Note: the PDK is modified. The flow below ran on IHP SG13G2 with a modified .lib file, in which the cells' delays, pin capacitances and power were randomly rescaled. The results are therefore not those of the original IHP SG13G2. The other PDK files (.lef, .gds, wire RC) are unchanged.

==> src/rtl/mem_port_arbiter_if.sv <==
// Bus bundle between the CPU requesters, the memory port arbiter and the memory wrapper.
// The master modport is the arbiter's view, and the slave modport is the environment's view.
interface mem_port_arbiter_if;
    // Handshake: a requester raises x_req with its address/data and holds it until x_done
    // pulses for one cycle. The arbiter raises mem_req and holds it until mem_ack is seen,
    // or until the timeout aborts the access. mem_rdata is valid in the mem_ack cycle.
    logic        if_req;
    logic [31:0] if_addr;
    logic [31:0] if_rdata;
    logic        if_done;
    logic        d_req;
    logic        d_we;
    logic [31:0] d_addr;
    logic [31:0] d_wdata;
    logic [3:0]  d_mask;
    logic [31:0] d_rdata;
    logic        d_done;
    logic        err;
    logic        stall;
    logic        mem_req;
    logic        mem_we;
    logic [31:0] mem_addr;
    logic [31:0] mem_wdata;
    logic [3:0]  mem_mask;
    logic        mem_ack;
    logic [31:0] mem_rdata;
    logic [1:0]  dbg_state;

    modport master (
        input  if_req, if_addr, d_req, d_we, d_addr, d_wdata, d_mask, mem_ack, mem_rdata,
        output if_rdata, if_done, d_rdata, d_done, err, stall,
        output mem_req, mem_we, mem_addr, mem_wdata, mem_mask, dbg_state
    );

    modport slave (
        output if_req, if_addr, d_req, d_we, d_addr, d_wdata, d_mask, mem_ack, mem_rdata,
        input  if_rdata, if_done, d_rdata, d_done, err, stall,
        input  mem_req, mem_we, mem_addr, mem_wdata, mem_mask, dbg_state
    );
endinterface

==> src/rtl/mem_port_arbiter.sv <==
// Arbitrates instruction fetch and data access onto one single-ported memory. It includes
// a data-streak limit that prevents fetch starvation and a timeout that prevents a hung memory.
module mem_port_arbiter #(
    parameter int unsigned MAX_D_STREAK = 4,
    parameter int unsigned TIMEOUT      = 255
) (
    input  logic               clk,
    input  logic               rst_n,
    mem_port_arbiter_if.master bus
);
    localparam logic [3:0] STREAK_MAX = 4'(MAX_D_STREAK);
    localparam logic [7:0] TMO_LAST   = 8'(TIMEOUT - 1);

    typedef enum logic [1:0] {
        IDLE   = 2'd0,
        BUSY_I = 2'd1,
        BUSY_D = 2'd2
    } state_t;

    state_t      state_q, state_d;
    logic [3:0]  streak_q, streak_d;
    logic [7:0]  tmo_q, tmo_d;
    logic        mem_req_q, mem_req_d;
    logic        mem_we_q, mem_we_d;
    logic [31:0] mem_addr_q, mem_addr_d;
    logic [31:0] mem_wdata_q, mem_wdata_d;
    logic [3:0]  mem_mask_q, mem_mask_d;
    logic        if_done_q, if_done_d;
    logic        d_done_q, d_done_d;
    logic        err_q, err_d;
    logic [31:0] if_rdata_q, if_rdata_d;
    logic [31:0] d_rdata_q, d_rdata_d;
    logic        turnaround;
    logic        d_win;

    always_ff @(posedge clk or negedge rst_n) begin
        if (!rst_n) begin
            state_q     <= IDLE;
            streak_q    <= 4'd0;
            tmo_q       <= 8'd0;
            mem_req_q   <= 1'b0;
            mem_we_q    <= 1'b0;
            mem_addr_q  <= 32'd0;
            mem_wdata_q <= 32'd0;
            mem_mask_q  <= 4'd0;
            if_done_q   <= 1'b0;
            d_done_q    <= 1'b0;
            err_q       <= 1'b0;
            if_rdata_q  <= 32'd0;
            d_rdata_q   <= 32'd0;
        end else begin
            state_q     <= state_d;
            streak_q    <= streak_d;
            tmo_q       <= tmo_d;
            mem_req_q   <= mem_req_d;
            mem_we_q    <= mem_we_d;
            mem_addr_q  <= mem_addr_d;
            mem_wdata_q <= mem_wdata_d;
            mem_mask_q  <= mem_mask_d;
            if_done_q   <= if_done_d;
            d_done_q    <= d_done_d;
            err_q       <= err_d;
            if_rdata_q  <= if_rdata_d;
            d_rdata_q   <= d_rdata_d;
        end
    end

    always_comb begin
        state_d     = state_q;
        streak_d    = streak_q;
        tmo_d       = tmo_q;
        mem_req_d   = mem_req_q;
        mem_we_d    = mem_we_q;
        mem_addr_d  = mem_addr_q;
        mem_wdata_d = mem_wdata_q;
        mem_mask_d  = mem_mask_q;
        if_done_d   = 1'b0;
        d_done_d    = 1'b0;
        err_d       = 1'b0;
        if_rdata_d  = if_rdata_q;
        d_rdata_d   = d_rdata_q;
        // The done cycle is a bus turnaround, so no grant is made while either done pulse is high.
        turnaround  = if_done_q | d_done_q;
        d_win       = bus.d_req & (~bus.if_req | (streak_q < STREAK_MAX));

        case (state_q)
            IDLE: begin
                if (!turnaround) begin
                    if (d_win) begin
                        state_d     = BUSY_D;
                        mem_req_d   = 1'b1;
                        mem_we_d    = bus.d_we;
                        mem_addr_d  = bus.d_addr;
                        mem_wdata_d = bus.d_wdata;
                        mem_mask_d  = bus.d_mask;
                        tmo_d       = 8'd0;
                        if (bus.if_req) begin
                            streak_d = (streak_q < STREAK_MAX) ? streak_q + 4'd1 : STREAK_MAX;
                        end else begin
                            streak_d = 4'd0;
                        end
                    end else if (bus.if_req) begin
                        state_d     = BUSY_I;
                        mem_req_d   = 1'b1;
                        mem_we_d    = 1'b0;
                        mem_addr_d  = bus.if_addr;
                        mem_wdata_d = 32'd0;
                        mem_mask_d  = 4'b0000;
                        tmo_d       = 8'd0;
                        streak_d    = 4'd0;
                    end
                end
            end
            BUSY_I, BUSY_D: begin
                if (bus.mem_ack) begin
                    state_d   = IDLE;
                    mem_req_d = 1'b0;
                    if (state_q == BUSY_I) begin
                        if_done_d  = 1'b1;
                        if_rdata_d = bus.mem_rdata;
                    end else begin
                        d_done_d = 1'b1;
                        if (!mem_we_q) begin
                            d_rdata_d = bus.mem_rdata;
                        end
                    end
                end else begin
                    tmo_d = tmo_q + 8'd1;
                    // Abort on the TIMEOUT-th busy cycle without an acknowledge.
                    if (tmo_q == TMO_LAST) begin
                        state_d   = IDLE;
                        mem_req_d = 1'b0;
                        err_d     = 1'b1;
                        if (state_q == BUSY_I) begin
                            if_done_d  = 1'b1;
                            if_rdata_d = 32'd0;
                        end else begin
                            d_done_d  = 1'b1;
                            d_rdata_d = 32'd0;
                        end
                    end
                end
            end
            default: state_d = IDLE;
        endcase
    end

    assign bus.stall     = (bus.if_req & ~if_done_q) | (bus.d_req & ~d_done_q);
    assign bus.mem_req   = mem_req_q;
    assign bus.mem_we    = mem_we_q;
    assign bus.mem_addr  = mem_addr_q;
    assign bus.mem_wdata = mem_wdata_q;
    assign bus.mem_mask  = mem_mask_q;
    assign bus.if_done   = if_done_q;
    assign bus.d_done    = d_done_q;
    assign bus.err       = err_q;
    assign bus.if_rdata  = if_rdata_q;
    assign bus.d_rdata   = d_rdata_q;
    assign bus.dbg_state = state_q;
endmodule

==> src/flat_wrapper.sv <==
// flat-port wrapper written by rule: the top's interface ports become plain ports
module mem_port_arbiter_flat 
#(
    parameter int unsigned MAX_D_STREAK = 4,
    parameter int unsigned TIMEOUT      = 255
)
  (clk, rst_n, bus_if_req, bus_if_addr, bus_d_req, bus_d_we, bus_d_addr, bus_d_wdata, bus_d_mask, bus_mem_ack, bus_mem_rdata, bus_if_rdata, bus_if_done, bus_d_rdata, bus_d_done, bus_err, bus_stall, bus_mem_req, bus_mem_we, bus_mem_addr, bus_mem_wdata, bus_mem_mask, bus_dbg_state);
  mem_port_arbiter_if bus_i ();
  input  logic clk;
  input  logic rst_n;
  input wire logic [$bits(bus_i.if_req)-1:0] bus_if_req;
  input wire logic [$bits(bus_i.if_addr)-1:0] bus_if_addr;
  input wire logic [$bits(bus_i.d_req)-1:0] bus_d_req;
  input wire logic [$bits(bus_i.d_we)-1:0] bus_d_we;
  input wire logic [$bits(bus_i.d_addr)-1:0] bus_d_addr;
  input wire logic [$bits(bus_i.d_wdata)-1:0] bus_d_wdata;
  input wire logic [$bits(bus_i.d_mask)-1:0] bus_d_mask;
  input wire logic [$bits(bus_i.mem_ack)-1:0] bus_mem_ack;
  input wire logic [$bits(bus_i.mem_rdata)-1:0] bus_mem_rdata;
  output wire logic [$bits(bus_i.if_rdata)-1:0] bus_if_rdata;
  output wire logic [$bits(bus_i.if_done)-1:0] bus_if_done;
  output wire logic [$bits(bus_i.d_rdata)-1:0] bus_d_rdata;
  output wire logic [$bits(bus_i.d_done)-1:0] bus_d_done;
  output wire logic [$bits(bus_i.err)-1:0] bus_err;
  output wire logic [$bits(bus_i.stall)-1:0] bus_stall;
  output wire logic [$bits(bus_i.mem_req)-1:0] bus_mem_req;
  output wire logic [$bits(bus_i.mem_we)-1:0] bus_mem_we;
  output wire logic [$bits(bus_i.mem_addr)-1:0] bus_mem_addr;
  output wire logic [$bits(bus_i.mem_wdata)-1:0] bus_mem_wdata;
  output wire logic [$bits(bus_i.mem_mask)-1:0] bus_mem_mask;
  output wire logic [$bits(bus_i.dbg_state)-1:0] bus_dbg_state;
  assign bus_i.if_req = bus_if_req;
  assign bus_i.if_addr = bus_if_addr;
  assign bus_i.d_req = bus_d_req;
  assign bus_i.d_we = bus_d_we;
  assign bus_i.d_addr = bus_d_addr;
  assign bus_i.d_wdata = bus_d_wdata;
  assign bus_i.d_mask = bus_d_mask;
  assign bus_i.mem_ack = bus_mem_ack;
  assign bus_i.mem_rdata = bus_mem_rdata;
  assign bus_if_rdata = bus_i.if_rdata;
  assign bus_if_done = bus_i.if_done;
  assign bus_d_rdata = bus_i.d_rdata;
  assign bus_d_done = bus_i.d_done;
  assign bus_err = bus_i.err;
  assign bus_stall = bus_i.stall;
  assign bus_mem_req = bus_i.mem_req;
  assign bus_mem_we = bus_i.mem_we;
  assign bus_mem_addr = bus_i.mem_addr;
  assign bus_mem_wdata = bus_i.mem_wdata;
  assign bus_mem_mask = bus_i.mem_mask;
  assign bus_dbg_state = bus_i.dbg_state;
  mem_port_arbiter #(.MAX_D_STREAK(MAX_D_STREAK), .TIMEOUT(TIMEOUT)) u_core (.clk(clk), .rst_n(rst_n), .bus(bus_i));
endmodule
==> config.mk <==
export PLATFORM = ihp-sg13g2
export DESIGN_NAME = mem_port_arbiter_flat
export DESIGN_NICKNAME = d
export VERILOG_FILES = /design/src/rtl/mem_port_arbiter_if.sv /design/src/rtl/mem_port_arbiter.sv /design/src/flat_wrapper.sv
export SDC_FILE = /design/constraint.sdc
export NUM_CORES = 1
export LEC_CHECK = 0
export ABC_AREA = 1
export BUFFER_PORTS_ARGS = -buffer_cell sg13g2_buf_2
export CORE_AREA = 18 18 178 181
export DETAILED_ROUTE_END_ITERATION = 8
export DIE_AREA = 0 0 196 199
export LIB_FILES = /design/modified/sg13g2_stdcell_typ_1p20V_25C.lib
export PLACE_DENSITY = 0.86
export SLEW_MARGIN = 40
export SYNTH_ARGS = -nofsm -noshare
export SYNTH_HDL_FRONTEND = slang
export SYNTH_SLANG_ARGS = --single-unit
==> constraint.sdc <==
create_clock -name clk -period 1.8 [get_ports clk]
set_input_delay 0 -clock clk [delete_from_list [all_inputs] [get_ports clk]]
set_output_delay 0 -clock clk [all_outputs]
set_load 0.03 [all_outputs]
==> ihp-sg13g2_excerpts/config.mk <==
# Excerpt of ihp-sg13g2/config.mk
# The design's config.mk overrides what is set with ?=.
export DONT_USE_CELLS += \
sg13g2_lgcp_1 \
sg13g2_sighold \
sg13g2_slgcp_1 \
sg13g2_dfrbp_2
export IO_PLACER_V ?= Metal2
export IO_PLACER_H ?= Metal3
export CORE_MARGIN ?= 17.5
export PLACE_DENSITY ?= 0.65
export MIN_ROUTING_LAYER    ?= Metal2
export MAX_ROUTING_LAYER    ?= Metal5
==> ihp-sg13g2_excerpts/tech.lef <==
# Excerpt of ihp-sg13g2/lef/sg13g2_tech.lef
LAYER Metal1
  TYPE ROUTING ;
  DIRECTION HORIZONTAL ;
  PITCH 0.42 ;
  WIDTH 0.16 ;
END Metal1
LAYER Metal2
  TYPE ROUTING ;
  DIRECTION VERTICAL ;
  PITCH 0.48 ;
  WIDTH 0.20 ;
END Metal2
LAYER Metal3
  TYPE ROUTING ;
  DIRECTION HORIZONTAL ;
  PITCH 0.42 ;
  WIDTH 0.20 ;
END Metal3
LAYER Metal4
  TYPE ROUTING ;
  DIRECTION VERTICAL ;
  PITCH 0.48 ;
  WIDTH 0.20 ;
END Metal4
LAYER Metal5
  TYPE ROUTING ;
  DIRECTION HORIZONTAL ;
  PITCH 0.42 ;
  WIDTH 0.20 ;
END Metal5
# Excerpt of ihp-sg13g2/lef/sg13g2_stdcell.lef
SITE CoreSite
  CLASS CORE ;
  SIZE 0.48 BY 3.78 ;
END CoreSite
==> ihp-sg13g2_excerpts/setRC.tcl <==
# Excerpt of ihp-sg13g2/setRC.tcl
# Resistance in kohm and capacitance in pF, per um of wire. Final timing uses extracted values instead.
set_layer_rc -layer Metal2 -resistance 2.53519E-03 -capacitance 1.69121E-04
set_layer_rc -layer Metal3 -resistance 1.54329E-03 -capacitance 1.82832E-04
set_layer_rc -layer Metal4 -resistance 6.31424E-04 -capacitance 1.66454E-04
set_layer_rc -layer Metal5 -resistance 6.84051E-04 -capacitance 8.57431E-05
set_wire_rc -signal -resistance 2.07259E-03 -capacitance 1.73072E-04
set_wire_rc -clock -resistance 2.48603E-03 -capacitance 1.44812E-04
==> ihp-sg13g2_excerpts/modified/cells.lib <==
/* modified .lib: these are not the original PDK's values */
/* Excerpt of the modified library that the flow read. Cells: for some kinds of gate, the type with
   the most total area after synthesis of run 1. It also covers part of the worst setup path after
   layout of run 1. Delay tables are given for some arcs of that path, cut to the rows and columns
   near its slews and loads. The other tables are samples, cut to their first index points. Other
   cells, attributes and tables are omitted. */
/* /design/modified/sg13g2_stdcell_typ_1p20V_25C.lib (modified) */
library (sg13g2_stdcell_typ_1p20V_25C) {
  delay_model : table_lookup;
  capacitive_load_unit (1,pf);
  leakage_power_unit : "1pW";
  time_unit : "1ns";
  voltage_unit : "1V";
  input_threshold_pct_fall : 50;
  input_threshold_pct_rise : 50;
  nom_voltage : 1.2;
  output_threshold_pct_fall : 50;
  output_threshold_pct_rise : 50;
  slew_lower_threshold_pct_fall : 20;
  slew_lower_threshold_pct_rise : 20;
  slew_upper_threshold_pct_fall : 80;
  slew_upper_threshold_pct_rise : 80;
  power_lut_template (POWER_7x7ds1) {
    variable_1 : input_transition_time;
    variable_2 : total_output_net_capacitance;
  }
  lu_table_template (TIMING_DELAY_7x7ds1) {
    variable_1 : input_net_transition;
    variable_2 : total_output_net_capacitance;
  }
  power_lut_template (passive_POWER_7x1ds1) {
    variable_1 : input_transition_time;
  }
  cell (sg13g2_a21oi_1) {
    area : 9.072;
    cell_leakage_power : 210.638;
    pin (Y) {
      direction : "output";
      function : "!((A1*A2)+B1)";
      timing () {
        related_pin : "A2";
        timing_sense : negative_unate;
        timing_type : combinational;
        cell_fall (TIMING_DELAY_7x7ds1) {
          index_1 ("0.0186, 0.0966");
          index_2 ("0.001, 0.0234");
          values ( \
            "0.0472245, 0.149302", \
            "0.0783272, 0.18963" \
          );
        }
      }
    }
    pin (A1) {
      direction : "input";
      capacitance : 0.002381;
    }
    pin (A2) {
      direction : "input";
      capacitance : 0.0024091;
    }
    pin (B1) {
      direction : "input";
      capacitance : 0.00227385;
    }
  }
  cell (sg13g2_and2_1) {
    area : 9.072;
    cell_leakage_power : 207.791;
    pin (X) {
      direction : "output";
      function : "(A*B)";
      timing () {
        related_pin : "A";
        timing_sense : positive_unate;
        timing_type : combinational;
        cell_rise (TIMING_DELAY_7x7ds1) {
          index_1 ("0.0186, 0.0966, 0.174");
          index_2 ("0.001, 0.0234");
          values ( \
            "0.052375, 0.106715", \
            "0.0778049, 0.132914", \
            "0.0944927, 0.150254" \
          );
        }
      }
    }
    pin (A) {
      direction : "input";
      capacitance : 0.00211032;
    }
    pin (B) {
      direction : "input";
      capacitance : 0.00210498;
    }
  }
  cell (sg13g2_buf_8) {
    area : 23.5872;
    cell_leakage_power : 865.863;
    pin (X) {
      direction : "output";
      function : "A";
    }
    pin (A) {
      direction : "input";
      capacitance : 0.00796618;
    }
  }
  cell (sg13g2_dfrbpq_1) {
    area : 48.9888;
    cell_leakage_power : 786.195;
    pin (Q) {
      direction : "output";
      function : "IQ";
      timing () {
        related_pin : "CLK";
        timing_sense : non_unate;
        timing_type : rising_edge;
        cell_fall (TIMING_DELAY_7x7ds1) {
          index_1 ("0.0186, 0.0966");
          index_2 ("0.001, 0.0234, 0.039");
          values ( \
            "0.172799, 0.234212, 0.272979", \
            "0.214921, 0.276475, 0.315395" \
          );
        }
      }
    }
    pin (CLK) {
      direction : "input";
      capacitance : 0.00318513;
      internal_power () {
        rise_power (passive_POWER_7x1ds1) {
          index_1 ("0.0186, 0.0966");
          values ( \
            "0.00718042, 0.00692933" \
          );
        }
      }
    }
    pin (D) {
      direction : "input";
      capacitance : 0.00163256;
    }
    pin (RESET_B) {
      direction : "input";
      capacitance : 0.00584966;
    }
    ff (IQ,IQN) {
      clear : "RESET_B'";
      clocked_on : "CLK";
      next_state : "D";
    }
  }
  cell (sg13g2_dlygate4sd3_1) {
    area : 16.3296;
    pin (X) {
      direction : "output";
      function : "A";
      timing () {
        related_pin : "A";
        timing_sense : positive_unate;
        timing_type : combinational;
        cell_fall (TIMING_DELAY_7x7ds1) {
          index_1 ("0.0186, 0.0966");
          index_2 ("0.001, 0.0234, 0.039");
          values ( \
            "0.470198, 0.572538, 0.624249", \
            "0.526718, 0.629027, 0.68006" \
          );
        }
      }
    }
    pin (A) {
      direction : "input";
      capacitance : 0.00139663;
    }
  }
  cell (sg13g2_inv_1) {
    area : 5.4432;
    cell_leakage_power : 95.7649;
    pin (Y) {
      direction : "output";
      function : "!(A)";
    }
    pin (A) {
      direction : "input";
      capacitance : 0.0030395;
    }
  }
  cell (sg13g2_inv_4) {
    area : 10.8864;
    pin (Y) {
      direction : "output";
      function : "!(A)";
      timing () {
        related_pin : "A";
        timing_sense : negative_unate;
        timing_type : combinational;
        cell_rise (TIMING_DELAY_7x7ds1) {
          index_1 ("0.0186, 0.0966, 0.174");
          index_2 ("0.001, 0.0936");
          values ( \
            "0.0245637, 0.124082", \
            "0.045667, 0.186431", \
            "0.0558172, 0.2357" \
          );
        }
      }
    }
    pin (A) {
      direction : "input";
      capacitance : 0.0118944;
    }
  }
  cell (sg13g2_nand2_1) {
    area : 7.2576;
    cell_leakage_power : 149.492;
    pin (Y) {
      direction : "output";
      function : "!(A*B)";
      timing () {
        related_pin : "A";
        timing_sense : negative_unate;
        timing_type : combinational;
        cell_rise (TIMING_DELAY_7x7ds1) {
          index_1 ("0.0186, 0.0966, 0.174");
          index_2 ("0.001, 0.0234");
          values ( \
            "0.0181744, 0.0694882", \
            "0.0349645, 0.10361", \
            "0.0433434, 0.130646" \
          );
        }
      }
      internal_power () {
        related_pin : "B";
        rise_power (POWER_7x7ds1) {
          index_1 ("0.0186, 0.0966");
          index_2 ("0.001, 0.0234");
          values ( \
            "0.00120843, 0.00129983", \
            "0.00111393, 0.0012155" \
          );
        }
      }
    }
    pin (A) {
      direction : "input";
      capacitance : 0.0023376;
    }
    pin (B) {
      direction : "input";
      capacitance : 0.00241228;
    }
  }
  cell (sg13g2_nor2_1) {
    area : 7.2576;
    cell_leakage_power : 73.8019;
    pin (Y) {
      direction : "output";
      function : "!(A+B)";
      timing () {
        related_pin : "A";
        timing_sense : negative_unate;
        timing_type : combinational;
        cell_rise (TIMING_DELAY_7x7ds1) {
          index_1 ("0.0186, 0.0966, 0.174");
          index_2 ("0.001, 0.0234");
          values ( \
            "0.0515959, 0.212688", \
            "0.080701, 0.250969", \
            "0.0965156, 0.284371" \
          );
        }
      }
    }
    pin (A) {
      direction : "input";
      capacitance : 0.00328393;
    }
    pin (B) {
      direction : "input";
      capacitance : 0.00315258;
    }
  }
  cell (sg13g2_o21ai_1) {
    area : 9.072;
    cell_leakage_power : 130.439;
    pin (Y) {
      direction : "output";
      function : "!((A1+A2)*B1)";
      timing () {
        related_pin : "A2";
        timing_sense : negative_unate;
        timing_type : combinational;
        cell_rise (TIMING_DELAY_7x7ds1) {
          index_1 ("0.0186, 0.0966");
          index_2 ("0.001, 0.0234");
          values ( \
            "0.0532203, 0.196891", \
            "0.0799866, 0.229313" \
          );
        }
      }
      internal_power () {
        related_pin : "B1";
        rise_power (POWER_7x7ds1) {
          index_1 ("0.0186, 0.0966");
          index_2 ("0.001, 0.0234, 0.039");
          values ( \
            "0.000932116, 0.00121478, 0.00121058", \
            "0.000847703, 0.00108487, 0.00110632" \
          );
        }
      }
    }
    pin (A1) {
      direction : "input";
      capacitance : 0.00262981;
    }
    pin (A2) {
      direction : "input";
      capacitance : 0.00260567;
    }
    pin (B1) {
      direction : "input";
      capacitance : 0.00250351;
    }
  }
  cell (sg13g2_xnor2_1) {
    area : 14.5152;
    cell_leakage_power : 282.412;
    pin (Y) {
      direction : "output";
      function : "!(A^B)";
      timing () {
        related_pin : "A";
        timing_sense : non_unate;
        timing_type : combinational;
        cell_rise (TIMING_DELAY_7x7ds1) {
          index_1 ("0.0186, 0.0966");
          index_2 ("0.001, 0.0234, 0.039");
          values ( \
            "0.0582038, 0.199464, 0.295691", \
            "0.0876734, 0.233884, 0.330501" \
          );
        }
      }
    }
    pin (A) {
      direction : "input";
      capacitance : 0.00500339;
    }
    pin (B) {
      direction : "input";
      capacitance : 0.0045286;
    }
  }
}
# results with the modified .lib
* Word-level counts from Yosys, hierarchy flattened
Index checks and enable logic that the tools add are counted. W data, S select, Z words.
Operators by class: $add $sub $neg 2, order comparisons 1, equality and inequality tests 8, multiplexer cells 48, bitwise logic cells 11, reductions and logical operators 11
Operators by type and width (number):
- $mux W32 | 13
- $mux W8 | 4
- $mux W4 | 5
- $mux W1 | 18
- $pmux W8 S2 | 1
- $reduce_and A4 Y1 | 3
- $mux W2 | 5
- $reduce_and A3 Y1 | 3
- $add A8 B1 Y8 const B | 1
- $eq A8 B8 Y1 const B | 1
- $ne A2 B2 Y1 const B | 3
- $ne A3 B2 Y1 const B | 2
- $reduce_bool A2 Y1 | 3
- $not A1 Y1 | 5
- $add A4 B1 Y4 const B | 1
- $lt A4 B3 Y1 const B | 1
- $pmux W2 S2 | 1
- $and A1 B1 Y1 | 3
- $or A1 B1 Y1 | 3
- $eq A2 B1 Y1 const B | 1
- $eq A2 B2 Y1 const B | 1
- $logic_not A2 Y1 | 1
- $pmux W1 S2 | 1
- $reduce_or A2 Y1 | 1
Word-level totals: register bits after elaboration 151, input bits 138, logic and storage cells 94

* Logic depth before layout (Yosys ltp)
Gate-level depths: netlist of run 1.
depth in word-level cells 6, gate-level depth with buffers 11, mapped depth without buffers 7

* Least setup slack after synthesis of run 1
Ideal clock, no wire load.
kind register -> register, from reg u_core.state_q[1], in the netlist u_core.bus.dbg_state[1], to reg u_core.tmo_q[7], arrival 1.066 ns, data required time 1.670 ns, setup slack 0.605 ns, stages on the path, launching flop included 11, buffers on the path 3, period minus slack after synthesis 1.195 ns, cell sequence dfrbpq_1 inv_1 nor2_1 buf_4 nand2b_1 buf_8 nand2_1 buf_4 nand2_2 nand3_1 nand2_1
Between the ends: cells in the longest elaborated chain, start to end 4
Ends and longest elaborated chain:
- from (decl) | line mem_port_arbiter.sv:20 | state_t state_q, state_d;
- from (signal assigned) | line mem_port_arbiter.sv:52 | state_q <= state_d;
- $eq A2 B1 Y1 / $eq A2 B2 Y1 (equally long branches) | line mem_port_arbiter.sv:86 | case (state_q)
- $reduce_or A2 Y1 | line mem_port_arbiter.sv:86
- $ne A2 B2 Y1 (no line) / $reduce_bool A2 Y1 (equally long branches)
- $reduce_and A4 Y1 (no line)
- to (signal assigned) | line mem_port_arbiter.sv:54 | tmo_q <= tmo_d;
- to (decl) | line mem_port_arbiter.sv:22 | logic [7:0] tmo_q, tmo_d;
Several ways; a longest one is shown, not always the timed one. A chain may end at the register's enable or synchronous reset.

* Final worst setup path of run 1
from reg u_core.streak_q[2], to reg u_core.mem_addr_q[17], in the netlist u_core.bus.mem_addr[17]
Between the ends: cells in the longest elaborated chain, start to end 5
Ends and longest elaborated chain:
- from (decl) | line mem_port_arbiter.sv:21 | logic [3:0] streak_q, streak_d;
- from (signal assigned) | line mem_port_arbiter.sv:53 | streak_q <= streak_d;
- $lt A4 B3 Y1 * | line mem_port_arbiter.sv:84 | d_win = bus.d_req & (~bus.if_req | (streak_q < STREAK_MAX));
- $or A1 B1 Y1 * | line mem_port_arbiter.sv:84
- $and A1 B1 Y1 * | line mem_port_arbiter.sv:84
- $reduce_bool A2 Y1 (no line)
- $reduce_and A3 Y1 (no line)
- to (signal assigned) | line mem_port_arbiter.sv:57 | mem_addr_q <= mem_addr_d;
- to (decl) | line mem_port_arbiter.sv:25 | logic [31:0] mem_addr_q, mem_addr_d;
Mark *: on every way between the ends. The rest lies on a longest branch, timed or not.

* The excerpt's cells in the synthesized netlist of run 1
Instances and area:
- dfrbpq_1 | number 150, area of all instances 7348.3 µm²
- nand2_1 | number 223, area of all instances 1618.4 µm²
- o21ai_1 | number 107, area of all instances 970.7 µm²
- inv_1 | number 81, area of all instances 440.9 µm²
- a21oi_1 | number 35, area of all instances 317.5 µm²
- and2_1 | number 34, area of all instances 308.4 µm²
- buf_8 | number 11, area of all instances 259.5 µm²
- xnor2_1 | number 3, area of all instances 43.5 µm²
- nor2_1 | number 5, area of all instances 36.3 µm²
- other types (13) | number 118, area of all instances 1217.5 µm²
- total | number 767, area of all instances 12561.1 µm²

* Worst setup path after layout of run 1, arc by arc
With extracted wires. A load is pins plus wire; the timer also models wire resistance, so a delay can differ from the table's value at that load.
Launch: kind register -> register, clock arrival at the launching flip-flop 0.4852 ns
Arc by arc:
- dfrbpq_1 | timing arc CLK->Q, edges rise->fall, input wire delay 0.0000 ns, input slew 0.0360 ns, fanout 4, output load 0.0165 pF, arc delay 0.2247 ns
- nand2_1 | timing arc A->Y, edges fall->rise, input wire delay 0.0002 ns, input slew 0.0657 ns, fanout 1, output load 0.0060 pF, arc delay 0.0421 ns
- nand2_2 | timing arc A->Y, edges rise->fall, input wire delay 0.0000 ns, input slew 0.0345 ns, fanout 4, output load 0.0462 pF, arc delay 0.1077 ns
- inv_4 | timing arc A->Y, edges fall->rise, input wire delay 0.0013 ns, input slew 0.1166 ns, fanout 8, output load 0.0543 pF, arc delay 0.1343 ns
- buf_8 | timing arc A->X, edges rise->rise, input wire delay 0.0007 ns, input slew 0.1167 ns, fanout 8, output load 0.0445 pF, arc delay 0.1536 ns
- buf_1 | timing arc A->X, edges rise->rise, input wire delay 0.0002 ns, input slew 0.0499 ns, fanout 3, output load 0.0135 pF, arc delay 0.1306 ns
- a21oi_1 | timing arc A2->Y, edges rise->fall, input wire delay 0.0002 ns, input slew 0.0831 ns, fanout 1, output load 0.0052 pF, arc delay 0.0934 ns
- dlygate4sd3_1 | timing arc A->X, edges fall->fall, input wire delay 0.0001 ns, input slew 0.0593 ns, fanout 1, output load 0.0098 pF, arc delay 0.5399 ns
- o21ai_1 | timing arc A2->Y, edges fall->rise, input wire delay 0.0002 ns, input slew 0.0743 ns, fanout 1, output load 0.0053 pF, arc delay 0.1006 ns
End of the path: arrival 2.0152 ns, data required time 2.1375 ns, setup slack 0.1224 ns

# results with the modified .lib
==> run_results.csv, run 1 <==
group,metric,value,unit
hold_path,hp-class,"input port to register",
route,drtIter0Drc,790,
layout,n_fill_cell,939,
sta,min_period,1680,ps
synthesis,synth_xor_area_share,0.462,%
die,coreArea,0.0253,mm^2
synthesis,synth-simple-area-share,21.3,%
synthesis,synth_top_cells_by_area,"dfrbpq_1, nand2_1, o21ai_1",
layout,drive_gt1_share,27.7,%
clocking,cts_max_level,5,
layout,area_delta_synth_final,53.4,%
critical_path,worstSetupEndpointType,"register",
power,p_per_area,631,mW/mm^2
die,die_width,196,um
synthesis,synth.avg_cell_area,16.4,um^2
die,io_pins,278,
layout,multi_input_area,0.00402,mm^2
global_routing,grt_max_degree,17,
power,p_total,12200,uW
layout,utilization,76.2,%
critical_path,worstSetupStartpointType,"register",
die,initial_core_util,49.6,%
synthesis,synth.area.mux_share,0,%
route,drcViolationCount,0,
critical_path,cp_top_family,"buffers and inverters",
place,portBuffers,277,
critical_path,cp.arrival,2020,ps
synthesis,synth-seq-cells,150,
synthesis,synth_compound_area_share,10.3,%
sta,fin_tns_setup,0,ps
synthesis,synth_comb_area_leader,"simple AND/OR/NAND/NOR gates",
sta,tightest_slew,346,ps
sta,rsz0062_at_grt,"false",
sta,max_slew_margin,86.2,%
die,fp.dieH,199,um
sta,fmax,0.596,GHz
layout,antenna_cells,0,
layout,nNetsFinal,1426,
critical_path,crit_buf_inv,4,
power,max-vdd-ir-drop,6710,uV
synthesis,syn_inst,767,
place,place.gp.congestion,0.607,
synthesis,ys_warn_count,1,
clocking,clock_sinks,150,
critical_path,slowest_delay,540,ps
synthesis,synth_top_area_share,58.5,%
route,firstDrtPassIters,5,
clocking,cts-root-buf,"buf_8",
synthesis,yosysTopAreaCell,"dfrbpq_1",
die,fp-row-count,42,
sta,slew_violations,0,
route,wire_per_inst,31.5,um
critical_path,path_cells,"nand2_1 -> nand2_2 -> inv_4 -> buf_8 -> buf_1 -> a21oi_1 -> dlygate4sd3_1 -> o21ai_1",
critical_path,criticalPathCategory,"register to register",
sta,finalSetupViolCount,0,
clocking,path_clk_slew,40,ps
clocking,clk_latency,490,ps
route,dr_total_vias,7838,
die,die-area,0.0390,mm^2
critical_path,slowest_stage,"dlygate4sd3_1",
power,cellLeakagePower,0.770,uW
synthesis,syn_nets,905,
place,dpl.hpwl,23.2,mm
sta,finalHoldViolations,0,
status,status,"complete, but fails checks",
global_routing,grt_overflow_total,0,
global_routing,grt_pass1_wl,59.6,mm
layout,seq_area,0.00735,mm^2
synthesis,netlist_area,0.0126,mm^2
clocking,tritoncts,"done",
sta,fin_crit_sh,93.2,%
synthesis,synth_seq_area_share,58.5,%
route,viasPerCell,6.05,
route,ant_nets,0,
route,wl,40.8,mm
global_routing,antenna_found_initial,0,
global_routing,grt_usage,13.6,%
run,drv_cap,0,
critical_path,crit_fanout,8,
sta,final.setup_skew,9.03,ps
critical_path,worstPathRequired,2140,ps
die,tap_cells,0,
status,failed_checks,"max-fanout violations",
global_routing,grt_pass1_vias,7766,
clocking,cts_buffer_depth,3,
sta,fanout_violations,1,
synthesis,yosysUniqueCellTypes,22,
clocking,cts_buffers,49,
-- layout by cell type (no fill, tap or decap) --
cell / netlist / routed
a21oi_1: 35 / 35
xor2_1: 1 / 1
nand4_1: 34 / 34
buf_8: 11 / 36
nor2_1: 5 / 5
xnor2_1: 3 / 3
buf_16: 2 / 16
nand2b_1: 6 / 6
and2_1: 34 / 34
nand3_1: 24 / 24
nand2_1: 223 / 222
nor2b_1: 1 / 1
nor2_2: 1 / 1
buf_1: 18 / 81
inv_2: 2 / 2
inv_4: 0 / 1
buf_4: 6 / 13
o21ai_1: 107 / 107
dfrbpq_1: 150 / 150
inv_1: 81 / 80
buf_2: 19 / 286
dlygate4sd3_1: 0 / 153
nand3b_1: 1 / 1
nand2_2: 3 / 4
-- layout make-up --
class / instances / area share [%]
inverters: 83 / 2.39
clock buffers: 59 / 8.56
multi-input cells: 478 / 20.9
repair buffers: 526 / 30.1
flip-flops and latches: 150 / 38.1
-- worst paths after layout --
check	start	to	slack, ps	depth (start not counted)
setup / recovery	u_core.streak_q[2]	u_core.bus.mem_addr[17]	120	8
hold / removal	bus_d_wdata[5]	u_core.bus.mem_wdata[5]	200	4
max in group asynchronous	rst_n	u_core.bus.if_rdata[0]	730	4
min in group asynchronous	rst_n	u_core.bus.d_rdata[13]	340	2
setup reg to reg	u_core.streak_q[2]	u_core.bus.mem_addr[17]	120	8
hold reg to reg	u_core.bus.d_rdata[11]	u_core.bus.d_rdata[11]	300	2
-- sequential cells by signal, indices dropped and copies added, names as in the netlist --
name                  cells
u_core.tmo_q              8
u_core.streak_q           3
u_core.bus.if_rdata      32
u_core.bus.err            1
u_core.bus.mem_mask       4
u_core.bus.mem_wdata     32
u_core.bus.if_done        1
u_core.bus.d_rdata       32
u_core.bus.mem_req        1
u_core.bus.dbg_state      2
u_core.bus.d_done         1
u_core.bus.mem_we         1
u_core.bus.mem_addr      32
-- tightest hold or removal path, cell delays in order --
cell           delay [ps]
dlygate4sd3_1         470
buf_2                 110
nand2_1                30
o21ai_1                30
-- per-layer routing --
layer | routed length [um] | up-vias | GRT usage [%]
Metal5 | 44 | - | 0.00888
Metal4 | 4280 | 13 | 3.01
Metal3 | 15800 | 501 | 18.2
Metal2 | 20700 | 3686 | 35.9
Metal1 | - | 3638 | -
-- report_power, final --
part	switching (uW)	total (uW)	internal (uW)
logic	3060	4160	1090
clock network	1220	3270	2050
registers	535	4750	4210
total	4820	12200	7350
-- through the flow --
step	setup WS, ps	std cells	hold slack [ps]	cell area [um^2]
finish	122	1296	197	19300
global route	39.8	1296	171	19300
CTS	25.9	1294	166	19200
detailed placement	356	1082	179	15100
global placement	435	1082	174	15100
floorplan	605	767	92.6	12600
-- logic make-up (layout without fill, tap and decap cells) --
family / after synthesis / count (layout)
AO/OA/AOI/OAI: 142 / 142
XOR/XNOR: 4 / 4
buffers and inverters: 139 / 668
flip-flops: 150 / 150
AND/OR/NAND/NOR: 332 / 332
-- what timing repair did --
action / in CTS / in global routing
setup buffers: 0 / 2
endpoints found under the setup margin: 0 / 19
resized for setup: 0 / 10
hold buffers: 153 / 1
hold endpoints to repair: 141 / 1
-- Yosys cell counts (all sizes together) --
master and n:
a21oi 35, and2 34, xor2 1, nand2 226, nand4 34, nor2b 1, nand3 24, inv 83
xnor2 3, nand3b 1, nor2 6, o21ai 107, dfrbpq 150, nand2b 6, buf 56
Power figures use the tool's default switching activity.
==> inputs of run 2 (changes only) <==
CTS_CLUSTER_DIAMETER = 120   (was unset)
SETUP_SLACK_MARGIN = 0.2   (was unset)
TNS_END_PERCENT = 30   (was unset)
# results with the modified .lib
==> run_results.csv, run 2 (same netlist as run 1, synthesis figures left out) <==
group,metric,value,unit
critical_path,criticalPathCategory,"register to register",
clocking,tritoncts,"done",
critical_path,worstSetupStartpointType,"register",
route,wire_per_inst,31.5,um
critical_path,crit_fanout,6,
clocking,clock_sinks,150,
sta,final.setup_skew,9.94,ps
power,p_switching,4800,uW
power,seqPwrFrac,39.1,%
route,ant_nets,0,
global_routing,grt_overflow_total,0,
sta,fin_crit_sh,88.1,%
layout,layout_common_cells,"buf_2, nand2_1, dlygate4sd3_1",
layout,nNetsFinal,1424,
die,fp.dieH,199,um
sta,max_slew_margin,86.4,%
hold_path,hp-class,"input port to register",
clocking,path_clk_slew,40,ps
clocking,cts_max_level,5,
power,cellLeakagePower,0.769,uW
clocking,clk_latency,490,ps
sta,fin_tns_setup,0,ps
place,post-place-cells,1082,
global_routing,antenna_found_initial,0,
die,fp-row-count,42,
layout,drive_gt1_share,27.7,%
sta,finalSetupViolCount,0,
die,die-area,0.0390,mm^2
layout,final_common_cell,"buf_2",
route,wl,40.8,mm
power,pwr-share-clk,27.0,%
layout,antenna_cells,0,
sta,min_period,1590,ps
sta,setup_ws,214,ps
route,firstDrtPassIters,5,
status,status,"complete, but fails checks",
run,drv_cap,0,
place,place.gp.congestion,0.607,
global_routing,grt_pass1_vias,7745,
sta,fanout_violations,1,
sta,slew_violations,0,
layout,utilization,75.9,%
critical_path,worstSetupEndpointType,"register",
global_routing,grt_usage,13.7,%
global_routing,grt_pass1_wl,60.0,mm
critical_path,cp.arrival,1930,ps
sta,finalHoldViolations,0,
route,viasPerCell,6.04,
place,pre_cts_slack,356,ps
sta,tightest_slew,342,ps
power,swShare,39.5,%
die,die_width,196,um
layout,area_delta_synth_final,52.9,%
clocking,cts-root-buf,"buf_8",
die,tap_cells,0,
place,dpl.hpwl,23.2,mm
die,initial_core_util,49.6,%
die,io_pins,278,
critical_path,worstPathRequired,2140,ps
die,coreArea,0.0253,mm^2
global_routing,grt_max_degree,17,
power,p_per_area,632,mW/mm^2
clocking,cts_buffer_depth,3,
route,dr_total_vias,7811,
route,drtIter0Drc,574,
clocking,cts_buffers,49,
layout,final_cells,1294,
sta,hold_ws,196,ps
route,drcViolationCount,0,
status,failed_checks,"max-fanout violations",
sta,fmax,0.631,GHz
place,portBuffers,277,
sta,rsz0062_at_grt,"true",
power,p_comb_share,33.9,%
power,max-vdd-ir-drop,6920,uV
power,intPower,7340,uW
run 2: cell types whose count changed in the layout (fill, tap and decap cells not counted), sizes merged:
cell,previous run,this run
dlygate4sd3,153,151
run 2: routing by layer:
layer / share of wire [%] / routed length [um] / track usage (%) / vias up
Metal5: 0.11 / 43 / 0 / -
Metal4: 10 / 4200 / 2.94 / 10
Metal3: 39 / 15900 / 18.5 / 509
Metal2: 51 / 20600 / 36.1 / 3656
Metal1: - / - / - / 3636
run 2: what timing repair did:
action                     4_1_cts  5_1_grt
setup endpoints to repair        0       30
hold endpoints to repair       141        0
hold buffers                   151        0
gates resized for setup          0        3
setup buffers                    0        2
run 2: final timing paths:
kind                                        startpoint                  endpoint  slack [ps]  cells past startpoint
worst min-delay path                   bus_d_wdata[26]  u_core.bus.mem_wdata[26]         200                      4
min in group asynchronous                        rst_n    u_core.bus.d_rdata[13]         340                      2
worst max register to register      u_core.streak_q[2]   u_core.bus.mem_addr[18]         210                      8
worst min register to register  u_core.bus.d_rdata[11]    u_core.bus.d_rdata[11]         290                      2
worst max-delay path                u_core.streak_q[2]   u_core.bus.mem_addr[18]         210                      8
max in group asynchronous                        rst_n  u_core.bus.mem_wdata[31]         690                      5
run 2: power by group through the flow:
| stage | logic [uW] | clock network, uW | registers [uW] |
|---|---|---|---|
| after floorplan | 1140 | 0 | 5830 |
| after detailed placement | 3740 | 0 | 4700 |
| after global routing | 4440 | 3440 | 4830 |
| final | 4110 | 3270 | 4750 |
| after CTS | 3910 | 3230 | 4690 |
| after global placement | 3650 | 0 | 4670 |
run 2: final cells by class:
class,count,area [um^2]
fill,954,6100
inverter,83,455
sequential,150,7350
multi-input combinational,478,4020
timing repair buffer,524,5730
clock buffer,59,1650
run 2: stage by stage:
stage | area (um^2) | total power [uW]
after detailed placement | 15100 | 8440
after global routing | 19200 | 12700
after floorplan | 12600 | 6970
after global placement | 15100 | 8320
after CTS | 19200 | 11800
final | 19200 | 12100
run 2: critical path, stage by stage, from the launching register on:
cell and delay [ps]:
dfrbpq_1 240, nand2_1 50, nand2_1 90, buf_2 180
buf_2 170, and2_1 80, a21oi_1 30, dlygate4sd3_1 520
o21ai_1 80
==> inputs of run 3 (changes only) <==
PLACE_DENSITY = 0.8   (was 0.86)
# results with the modified .lib
==> run_results.csv, run 3 (same netlist as run 1, synthesis figures left out) <==
group,metric,value,unit
critical_path,slowest_delay,260,ps
critical_path,worstPathRequired,2160,ps
layout,stdcell_area,0.0193,mm^2
clocking,tritoncts,"done",
die,io_pins,278,
die,fp.dieH,199,um
die,fp-row-count,42,
sta,final.setup_skew,13.2,ps
power,cellLeakagePower,0.771,uW
layout,drive_gt1_share,27.1,%
place,portBuffers,277,
route,viasPerCell,6.01,
power,p_per_area,630,mW/mm^2
die,coreArea,0.0253,mm^2
power,p_switching,4800,uW
critical_path,crit_fanout,8,
power,swShare,39.6,%
global_routing,grt_pass1_vias,7472,
die,tap_cells,0,
clocking,clk_latency,500,ps
global_routing,antenna_found_initial,0,
global_routing,grt_overflow_total,0,
critical_path,crit_top_cell,"nand3_1",
critical_path,path_cells,"nand3_1 -> inv_2 -> nand3_1 -> nand2_2 -> nand3_1 -> buf_1 -> buf_1 -> nand2_1 -> nand2_1",
die,initial_core_util,49.6,%
route,wl_metal4,3.97,mm
critical_path,slowest_stage,"dfrbpq_1",
run,drv_cap,0,
route,firstDrtPassIters,4,
route,dr_wl_metal3,15.2,mm
layout,layout_common_cells,"buf_2, nand2_1, dlygate4sd3_1",
die,die-area,0.0390,mm^2
route,drtIter0Drc,777,
global_routing,grt_pass1_wl,58.9,mm
clocking,cts_max_level,5,
sta,slew_violations,0,
place,placed_area,0.0151,mm^2
route,ant_nets,0,
place,dpl.hpwl,24.2,mm
status,failed_checks,"max-fanout violations",
hold_path,hp-class,"input port to register",
critical_path,crit_buf_inv,3,
clocking,cts_buffers,49,
route,wl_metal2,21.2,mm
power,seqPwrFrac,39.3,%
die,die_width,196,um
layout,antenna_cells,0,
sta,fanout_violations,1,
clocking,cts-root-buf,"buf_8",
sta,max_slew_margin,85.1,%
route,dr_total_vias,7806,
layout,area_delta_synth_final,53.3,%
sta,tightest_slew,374,ps
sta,min_period,1470,ps
clocking,clock_sinks,150,
critical_path,worstSetupStartpointType,"register",
sta,finalSetupViolCount,0,
critical_path,criticalPathCategory,"register to register",
power,pwr-share-clk,27.1,%
power,max-vdd-ir-drop,23800,uV
status,status,"complete, but fails checks",
sta,fin_crit_sh,81.5,%
critical_path,worstSetupEndpointType,"register",
sta,finalHoldViolations,0,
clocking,path_clk_slew,40,ps
global_routing,grt_usage,13.5,%
route,wire_per_inst,31.1,um
sta,fmax,0.682,GHz
power,p_comb_share,33.7,%
critical_path,cp_top_family,"simple AND/OR/NAND/NOR gates",
power,intPower,7340,uW
critical_path,cp.arrival,1820,ps
sta,fin_tns_setup,0,ps
clocking,cts_buffer_depth,3,
route,wl,40.4,mm
layout,n_fill_cell,936,
place,place.gp.congestion,0.627,
route,drcViolationCount,0,
sta,rsz0062_at_grt,"true",
global_routing,grt_max_degree,17,
layout,final_common_cell,"buf_2",
layout,nNetsFinal,1429,
-- run 3: cell count changes in the layout (fill, tap and decap cells not counted), sizes merged --
cell / change
buf: +3
dlygate4sd3: +2
-- run 3: cell type report --
type | instances | area [um^2] | area share [%]
Clock buffer | 59 | 1650 | 8.57
Multi-Input combinational cell | 478 | 4020 | 20.9
Timing Repair Buffer | 529 | 5780 | 30.0
Inverter | 83 | 461 | 2.39
Sequential cell | 150 | 7350 | 38.2
-- run 3: metal layers --
layer   vias to the layer above  global-route usage (%)  share of wire (%)
Metal5                        -                       0                  0
Metal1                     3640                       -                  -
Metal2                     3633                    37.2                 52
Metal3                      533                    17.7                 38
Metal4                        0                    1.98                9.8
-- run 3: final timing paths --
kind	endpoint	startpoint	slack, ps	depth (start not counted)
max in group asynchronous	u_core.bus.if_rdata[0]	rst_n	710	4
min reg2reg	u_core.bus.d_rdata[13]	u_core.bus.d_rdata[13]	300	2
max reg2reg	u_core.bus.d_rdata[29]	u_core.tmo_q[1]	330	9
min	u_core.bus.mem_wdata[27]	bus_d_wdata[27]	180	4
max	u_core.bus.d_rdata[29]	u_core.tmo_q[1]	330	9
min in group asynchronous	u_core.bus.mem_addr[19]	rst_n	350	2
-- run 3: what timing repair did --
item                                   CTS  global route
hold buffers                           153             0
endpoints found under the hold margin  145             0
setup buffers                            0             1
setup endpoints to repair                0            51
gates resized for setup                  0             5
-- run 3: power groups by stage --
stage               Combinational (uW)  Sequential, uW  Clock, uW
global placement                  3640            4690          0
detailed placement                3740            4710          0
global route                      4440            4850       3460
CTS                               3910            4700       3250
finish                            4090            4770       3290
floorplan                         1140            5830          0
-- run 3: tightest hold or removal path, stage by stage --
cell	delay (ps)
dlygate4sd3_1	470
buf_2	110
nand2_1	30
o21ai_1	40
-- run 3: stage by stage --
step                      setup slack [ps]  hold slack, ps  total power (uW)  cells  util, %
after floorplan                        605            92.6              6970    767        -
after global placement                 372             175              8330   1086     59.6
after detailed placement               292             178              8450   1086     59.6
after CTS                              237             151             11900   1298     76.0
after global routing                   175             141             12700   1299     76.1
final                                  334             184             12100   1299     76.1
